File: src/rtl/bcd_cvt_arbiter_pkg.sv
// Shared types and helpers for the BCD converter arbiter: FSM state encoding,
// timeout fill value and the index-width helper.
package bcd_cvt_arbiter_pkg;

  typedef enum logic [1:0] {
    ST_IDLE  = 2'd0,
    ST_START = 2'd1,
    ST_WAIT  = 2'd2,
    ST_DONE  = 2'd3
  } state_t;

  // Every result bit is forced to this value when the converter times out.
  localparam logic TIMEOUT_FILL = 1'b1;

  function automatic int clog2(input int value);
    int w;
    w = 0;
    while ((1 << w) < value) w = w + 1;
    return w;
  endfunction

  function automatic int idx_width(input int n);
    return (n < 2) ? 1 : clog2(n);
  endfunction

endpackage

File: src/rtl/bcd_cvt_arbiter_rr_arbiter.sv
// Combinational rotate-priority pick: searches req starting at ptr+1 (mod N_REQ)
// and returns the first hit as one-hot plus binary index.
module rr_arbiter
  import bcd_cvt_arbiter_pkg::*;
#(
  parameter int N_REQ = 2,
  parameter int IDX_W = idx_width(N_REQ)
) (
  input  logic [N_REQ-1:0] req,
  input  logic [IDX_W-1:0] ptr,
  output logic [N_REQ-1:0] onehot,
  output logic [IDX_W-1:0] idx,
  output logic             valid
);

  logic [IDX_W-1:0] slot;

  always_comb begin
    onehot = '0;
    idx    = '0;
    valid  = 1'b0;
    slot   = '0;
    for (int i = 1; i <= N_REQ; i++) begin
      slot = IDX_W'((int'(ptr) + i) % N_REQ);
      if (!valid && req[slot]) begin
        onehot[slot] = 1'b1;
        idx          = slot;
        valid        = 1'b1;
      end
    end
  end

endmodule

File: src/rtl/bcd_cvt_arbiter.sv
// Round-robin sharing of one BCD converter among N_REQ sources, one job in flight.
// Optional WAIT watchdog enabled by defining BCD_ARB_TIMEOUT_EN.
module bcd_cvt_arbiter
  import bcd_cvt_arbiter_pkg::*;
#(
  parameter int N_REQ          = 2,
  parameter int DATA_IN_WIDTH  = 20,
  parameter int DATA_OUT_WIDTH = 24,
  parameter int TIMEOUT_CYCLES = 64
) (
  input  logic                             clk,
  input  logic                             rst,
  input  logic [N_REQ-1:0]                 req_i,
  input  logic [N_REQ*DATA_IN_WIDTH-1:0]   req_data_i,
  output logic [N_REQ-1:0]                 gnt_o,
  output logic [N_REQ-1:0]                 rsp_valid_o,
  output logic [DATA_OUT_WIDTH-1:0]        rsp_data_o,
  output logic                             err_o,
  output logic                             busy_o,
  output logic                             cvt_en_o,
  output logic [DATA_IN_WIDTH-1:0]         cvt_data_o,
  input  logic [DATA_OUT_WIDTH-1:0]        cvt_data_i,
  input  logic                             cvt_busy_i,
  input  logic                             cvt_rdy_i
);

  localparam int               IDX_W = idx_width(N_REQ);
  localparam logic [N_REQ-1:0] ONE   = N_REQ'(1);

  if (N_REQ < 2) begin : g_n_req_check
    $error("bcd_cvt_arbiter needs at least two requesters");
  end
  if (TIMEOUT_CYCLES < 1) begin : g_timeout_check
    $error("bcd_cvt_arbiter TIMEOUT_CYCLES must be positive");
  end

  state_t           state;
  logic [IDX_W-1:0] ptr;
  logic [IDX_W-1:0] idx;
  logic [N_REQ-1:0] pick_onehot;
  logic [IDX_W-1:0] pick_idx;
  logic             pick_valid;

  rr_arbiter #(
    .N_REQ (N_REQ),
    .IDX_W (IDX_W)
  ) u_rr (
    .req    (req_i),
    .ptr    (ptr),
    .onehot (pick_onehot),
    .idx    (pick_idx),
    .valid  (pick_valid)
  );

`ifdef BCD_ARB_TIMEOUT_EN
  localparam int TO_W = idx_width(TIMEOUT_CYCLES);
  logic [TO_W-1:0] to_cnt;
`endif

  // cvt_data_o doubles as the operand latch: it is loaded at the grant decision
  // and held until the next grant.
  always_ff @(posedge clk) begin
    if (rst) begin
      state       <= ST_IDLE;
      ptr         <= IDX_W'(N_REQ - 1);
      idx         <= '0;
      gnt_o       <= '0;
      rsp_valid_o <= '0;
      rsp_data_o  <= '0;
      err_o       <= 1'b0;
      busy_o      <= 1'b0;
      cvt_en_o    <= 1'b0;
      cvt_data_o  <= '0;
`ifdef BCD_ARB_TIMEOUT_EN
      to_cnt      <= '0;
`endif
    end else begin
      gnt_o       <= '0;
      cvt_en_o    <= 1'b0;
      rsp_valid_o <= '0;
      err_o       <= 1'b0;
      case (state)
        ST_IDLE: begin
          if (pick_valid && !cvt_busy_i) begin
            idx        <= pick_idx;
            gnt_o      <= pick_onehot;
            cvt_en_o   <= 1'b1;
            cvt_data_o <= req_data_i[pick_idx*DATA_IN_WIDTH +: DATA_IN_WIDTH];
            busy_o     <= 1'b1;
            state      <= ST_START;
          end
        end
        ST_START: begin
          ptr   <= idx;
          state <= ST_WAIT;
`ifdef BCD_ARB_TIMEOUT_EN
          to_cnt <= TO_W'(TIMEOUT_CYCLES - 1);
`endif
        end
        ST_WAIT: begin
          if (cvt_rdy_i) begin
            rsp_data_o  <= cvt_data_i;
            rsp_valid_o <= ONE << idx;
            state       <= ST_DONE;
          end
`ifdef BCD_ARB_TIMEOUT_EN
          else if (to_cnt == '0) begin
            rsp_data_o  <= {DATA_OUT_WIDTH{TIMEOUT_FILL}};
            rsp_valid_o <= ONE << idx;
            err_o       <= 1'b1;
            state       <= ST_DONE;
          end else begin
            to_cnt <= to_cnt - 1'b1;
          end
`endif
        end
        ST_DONE: begin
          busy_o <= 1'b0;
          state  <= ST_IDLE;
        end
        default: state <= ST_IDLE;
      endcase
    end
  end

endmodule

File: config.mk
export PLATFORM = ihp-sg13g2
export DESIGN_NAME = bcd_cvt_arbiter
export DESIGN_NICKNAME = d
export VERILOG_FILES = /design/src/rtl/bcd_cvt_arbiter_pkg.sv /design/src/rtl/bcd_cvt_arbiter_rr_arbiter.sv /design/src/rtl/bcd_cvt_arbiter.sv
export SDC_FILE = /design/constraint.sdc
export NUM_CORES = 1
export LEC_CHECK = 0
export BUFFER_PORTS_ARGS = -buffer_cell sg13g2_buf_2
export CAP_MARGIN = 15
export CORE_MARGIN = 25
export CORE_UTILIZATION = 45
export CTS_BUF_LIST = sg13g2_buf_2 sg13g2_buf_4 sg13g2_buf_8
export CTS_CLUSTER_DIAMETER = 40
export CTS_CLUSTER_SIZE = 8
export DETAILED_ROUTE_END_ITERATION = 7
export PLACE_DENSITY = 0.87
export SYNTH_ARGS = -nofsm -noshare
export SYNTH_HDL_FRONTEND = slang
export SYNTH_SLANG_ARGS = --single-unit
File: constraint.sdc
create_clock -name clk -period 1.1 [get_ports clk]
set_clock_uncertainty 0.1 [all_clocks]
set_input_delay 0.11 -clock clk [delete_from_list [all_inputs] [get_ports clk]]
set_output_delay 0.11 -clock clk [all_outputs]
set_load 0.01 [all_outputs]
==> results.json, run 1 <==
{
  "post_dp_cell_area_um2": 6120,
  "drive_above_1_share": 0.333,
  "worst_slew_pin_slew_ns": 0.246,
  "ant_nets": 0,
  "arrival_ns": 1.08,
  "track_usage": 0.0807,
  "syn_area_per_cell_um2": 19.6,
  "worst-path-max-fanout": 5,
  "p_leak_nw": 227,
  "hpwlAfterDp_mm": 10.0,
  "violations": "setup timing",
  "grt_pass1_wl_mm": 19.6,
  "port_buffers": 119,
  "synth_warnings": 1,
  "synthDistinctLibCells": 24,
  "crit_top_cell": "or3_1",
  "yosys_register_bits": 54,
  "synth_area_um2": 4580,
  "avgRoutedWirePerCell_um": 28.4,
  "crit_family": "simple AND/OR/NAND/NOR gates",
  "min_period_over_period": 1.01,
  "core_um2": 9860,
  "crit_path_max_incr_delay_ns": 0.21,
  "synth_ff_type": "dfrbpq_1",
  "cts_root_buffer": "buf_4",
  "yosys.area.top_type": "dfrbpq_1",
  "fmax_mhz": 901,
  "gp_congestion": 0.522,
  "num_vias": 2470,
  "synth_common_cells": "dfrbpq_1, mux2_1, nor2b_1",
  "synth_compound_area_frac": 0.0760,
  "synth_cells": 234,
  "min_path_type": "input pin to register",
  "hold_violations": 0,
  "place_ws_ns": -0.0465,
  "crit_slowest_cell": "dfrbpq_2",
  "cp_num_buf_inv": 1,
  "clkLatencyLatePin_ns": 0.23,
  "drcViolationCount": 0,
  "synth_top_area_frac": 0.577,
  "rows": 26,
  "die-width_um": 151,
  "grt_overflow_total": 0,
  "cts_tree": "done",
  "dieArea_um2": 22800,
  "grt_pass1_vias": 2635,
  "synth_xor_area_frac": 0,
  "synthToLayoutAreaGrowth_pct": 53.9,
  "die_h_um": 151,
  "start_util": 0.465,
  "status": "complete, but fails checks",
  "synth.area.top_cells": "dfrbpq_1, mux2_1, a221oi_1, nor4_1, nor2b_1",
  "drt_pre_antenna_iters": 4,
  "htree_levels": 3,
  "drv_cap": 0,
  "setup_ws_ns": -0.0101,
  "cp.required_ns": 1.07,
  "final.min_clock_period_ns": 1.11,
  "antenna_found_initial": 0,
  "synthSimpleGateAreaFrac": 0.171,
  "clk_pin_slew_ns": 0.05,
  "relSlewSlack": 0.902,
  "worstPathCellList": "or3_1 -> or3_1 -> buf_2 -> a221oi_1",
  "cts_buffer_depth": 2,
  "io_pins": 121,
  "cp-end-kind": "register",
  "final-max-slew-violation-count": 0,
  "start_kind": "register",
  "timing.hold.ws_ns": 0.0131,
  "rsz0062_at_grt": "yes",
  "synthMuxAreaShare": 0.0990,
  "vdd_drop_max_mv": 3.77,
  "via_per_inst": 5.24,
  "total_power_mw": 4.20,
  "critPathKind": "register to register",
  "drt-total-wl_mm": 13.4,
  "drt_iter0_drc": 331,
  "drv_fanout": 0,
  "cts.sinks": 54,
  "ys_seq_area_frac": 0.577,
  "synth_comb_area_leader": "simple AND/OR/NAND/NOR gates",
  "p_per_area_nw_per_um2": 595,
  "final_nets": 541,
  "taps": 0,
  "antennaDiodeCount": 0,
  "cts_made_buffers": 9,
  "synth.most_common_cell": "dfrbpq_1",
  "fin_area_um2": 7050,
  "final-setup-viol-count": 2,
  "grt_start_max_net_pins": 9
}
-- routing by layer --
layer   vias up  track usage  wire, um
Metal2     1062        0.230      7840
Metal3      132       0.0950      4370
Metal1     1274            -         -
Metal5        -            0        37
Metal4        2       0.0160      1150
-- registers in the layout, indices dropped and copies added (netlist names) --
name,flops
rsp_data_o,24
cvt_data_o,20
gnt_o,2
rsp_valid_o,2
state,2
busy_o,1
cvt_en_o,1
idx,1
ptr,1
-- final cells by class --
type                       instances  area (um^2)
multi-input combinational        132         1670
inverter                          24          131
clock inverter                     2         10.9
tie                               55          399
sequential                        54         2650
fill                             443         2810
timing repair buffer             195         2060
clock buffer                       9          131
-- power by group --
group	total, mW	switching [mW]	internal, mW
registers	2.85	0.0449	2.81
clock network	0.724	0.416	0.308
logic	0.622	0.273	0.348
-- path summary, 6_finish.rpt --
check / from / endpoint / slack, ns / depth (start not counted)
min reg2reg: idx$_SDFFE_PP0P_ / rsp_valid_o[0]$_SDFF_PP0_ / 0.20 / 1
max: state[0]$_SDFFE_PP0P_ / cvt_data_o[6]$_SDFFE_PP0P_ / -0.01 / 4
min: req_data_i[12] / cvt_data_o[12]$_SDFFE_PP0P_ / 0.01 / 3
max reg2reg: state[0]$_SDFFE_PP0P_ / cvt_data_o[6]$_SDFFE_PP0P_ / -0.01 / 4
-- stage by stage --
stage          TNS (ns)  utilization  std cells
6_report        -0.0164        0.715        471
5_1_grt          -0.619        0.715        471
4_1_cts               0        0.704        469
3_5_place_dp     -0.328        0.620        419
3_3_place_gp          0        0.620        419
2_1_floorplan         0            -        287
-- worst min-delay path: cells and delay by family --
| kind | cells | cell delay [ns] |
|---|---|---|
| buf+inv | 1 | 0.06 |
| compound gates | 1 | 0.06 |
| simple gates | 1 | 0.05 |
-- cells in the final DEF, fill, tap and decap left out, types with 20 or more instances in the layout --
| cell | instances |
|---|---|
| buf_2 | 130 |
| tiehi | 54 |
| dfrbpq_1 | 52 |
| dlygate4sd3_1 | 39 |
| inv_1 | 26 |
| mux2_1 | 25 |
| nor2b_1 | 24 |
| nand2b_1 | 23 |
| a221oi_1 | 20 |
| buf_1 | 20 |
-- what timing repair did --
action                                  CTS  global route
pin swaps                                 2             7
hold endpoints to repair                 22             0
endpoints found under the setup margin   35            35
gates resized for setup                  13            16
hold buffers                             39             0
setup buffers                             0             2
-- cell families after synthesis --
| family | Yosys count |
|---|---|
| AND/OR/NAND/NOR | 81 |
| flip-flops | 54 |
| buffers and inverters | 46 |
| AO/OA/AOI/OAI | 26 |
| multiplexers | 25 |
| other | 2 |
Note: power is estimated with default switching activity, not from simulation.
==> run 2, diff against run 1 <==
RECOVER_POWER = 25   (was not set)
==> run 2 against run 1 <==
The run still ends with setup timing unresolved. Sequential cell count did not move. Maximum frequency decreased by 0.87%. Wire length is essentially flat. Critical endpoint unchanged. Largest cell class unchanged. Largest power group unchanged.
==> results.json, run 2 (synthesized netlist as in run 1, its figures left out) <==
{
  "status": "complete, but fails checks",
  "violations": "setup timing",
  "avgRoutedWirePerCell_um": 28.4,
  "fin_area_um2": 7010,
  "worst-path-max-fanout": 5,
  "antennaDiodeCount": 0,
  "grt_pass1_wl_mm": 19.6,
  "cts_tree": "done",
  "drt_iter0_drc": 302,
  "fmax_mhz": 893,
  "cp_num_buf_inv": 1,
  "core_um2": 9860,
  "multi_input_area_um2": 1670,
  "hold_violations": 0,
  "final_util": 0.711,
  "grt_pass1_vias": 2635,
  "cts_root_buffer": "buf_4",
  "critPathKind": "register to register",
  "rows": 26,
  "drv_cap": 0,
  "min_path_type": "input pin to register",
  "antenna_found_initial": 0,
  "io_pins": 121,
  "final_common_cell": "buf_2",
  "crit_top_cell": "or3_1",
  "worstPathCellList": "or3_1 -> or3_1 -> buf_2 -> a221oi_1",
  "crit_slowest_cell": "dfrbpq_2",
  "place_ws_ns": -0.0465,
  "timing.hold.ws_ns": 0.0118,
  "final.min_clock_period_ns": 1.12,
  "start_util": 0.465,
  "grt_overflow_total": 0,
  "cp.required_ns": 1.07,
  "intPower_mw": 3.46,
  "drv_fanout": 0,
  "port_buffers": 119,
  "dieArea_um2": 22800,
  "seq_area_um2": 2650,
  "htree_levels": 3,
  "fill_cells": 454,
  "final-max-slew-violation-count": 0,
  "pwr-share-comb": 0.147,
  "setup_ws_ns": -0.0198,
  "arrival_ns": 1.09,
  "cts_buffer_depth": 2,
  "cts_made_buffers": 9,
  "drt_pre_antenna_iters": 4,
  "largest_register_ffs": 24,
  "gp_congestion": 0.522,
  "grt_start_max_net_pins": 9,
  "clk_pin_slew_ns": 0.05,
  "clkLatencyLatePin_ns": 0.23,
  "worst_slew_pin_slew_ns": 0.234,
  "min_period_over_period": 1.02,
  "ant_nets": 0,
  "synthToLayoutAreaGrowth_pct": 53.1,
  "clockPowerShare": 0.173,
  "track_usage": 0.0807,
  "die_h_um": 151,
  "p_leak_nw": 226,
  "vdd_drop_max_mv": 3.58,
  "drive_above_1_share": 0.293,
  "sw_frac_of_total": 0.175,
  "via_per_inst": 5.28,
  "top_regs": "rsp_data_o: 24 flops, cvt_data_o: 20 flops",
  "final-setup-viol-count": 2,
  "cp-end-kind": "register",
  "hpwlAfterDp_mm": 10.0,
  "crit_path_max_incr_delay_ns": 0.21,
  "relSlewSlack": 0.906,
  "drcViolationCount": 0,
  "final_cell_mix": "buf_2, tiehi, dfrbpq_1, dlygate4sd3_1, buf_1",
  "p_per_area_nw_per_um2": 597,
  "rsz0062_at_grt": "yes",
  "final_nets": 541,
  "cts.sinks": 54,
  "num_vias": 2485,
  "p_seq_frac": 0.680,
  "start_kind": "register",
  "crit_family": "simple AND/OR/NAND/NOR gates",
  "drt-total-wl_mm": 13.4,
  "p_sw_uw": 734,
  "taps": 0,
  "largest_register": "rsp_data_o",
  "die-width_um": 151,
  "post_dp_cell_area_um2": 6120
}
run 2: cell types whose count changed in the layout (fill, tap and decap cells not counted):
cell and change:
buf_2 -19, buf_1 +19
run 2: path summary, 6_finish.rpt:
kind	to	cells past startpoint	slack, ns	startpoint
worst max-delay path	cvt_data_o[6]$_SDFFE_PP0P_	4	-0.02	state[0]$_SDFFE_PP0P_
worst max register to register	cvt_data_o[6]$_SDFFE_PP0P_	4	-0.02	state[0]$_SDFFE_PP0P_
worst min-delay path	cvt_data_o[12]$_SDFFE_PP0P_	3	0.01	req_data_i[12]
worst min register to register	rsp_valid_o[0]$_SDFF_PP0_	1	0.20	idx$_SDFFE_PP0P_
run 2: power groups by stage:
stage / sequential (mW) / clock [mW] / combinational [mW]
after global placement: 2.88 / 0 / 0.478
final: 2.85 / 0.724 / 0.614
after detailed placement: 2.89 / 0 / 0.495
after global routing: 2.86 / 0.827 / 0.669
after CTS: 2.85 / 0.748 / 0.593
after floorplan: 2.90 / 0 / 0.235
run 2: worst reg2reg max path: cells and delay by family (launching register included):
family	cells	stage delay [ns]
buffers and inverters	1	0.12
AO/OA/AOI/OAI	1	0.16
AND/OR/NAND/NOR	2	0.37
flip-flops	1	0.21
run 2: what timing repair did:
| action | in CTS | in global routing |
|---|---|---|
| cloned | 0 | 0 |
| hold endpoints to repair | 22 | 0 |
| hold buffers | 39 | 0 |
| pin swaps | 2 | 7 |
| gates resized for setup | 13 | 16 |
| setup endpoints to repair | 35 | 35 |
| setup buffers | 0 | 2 |
run 2: layout make-up:
class | instances | share of cell area
Sequential cell | 54 | 0.378
Clock buffer | 9 | 0.0186
Tie cell | 55 | 0.0569
Inverter | 24 | 0.0186
Clock inverter | 2 | 0.00155
Timing Repair Buffer | 195 | 0.288
Multi-Input combinational cell | 132 | 0.238
run 2: stage by stage:
| step | power (mW) | setup TNS, ns | cells |
|---|---|---|---|
| after detailed placement | 3.38 | -0.328 | 419 |
| after floorplan | 3.14 | 0 | 287 |
| final | 4.19 | -0.0302 | 471 |
| after global placement | 3.36 | 0 | 419 |
| after global routing | 4.35 | -0.619 | 471 |
| after CTS | 4.19 | 0 | 469 |
run 2: layer usage:
metal / wire length (um) / up-vias / GRT usage
Metal5: 60 / - / 0
Metal2: 7720 / 1071 / 0.230
Metal1: - / 1274 / -
Metal3: 4350 / 134 / 0.0950
Metal4: 1260 / 6 / 0.0160
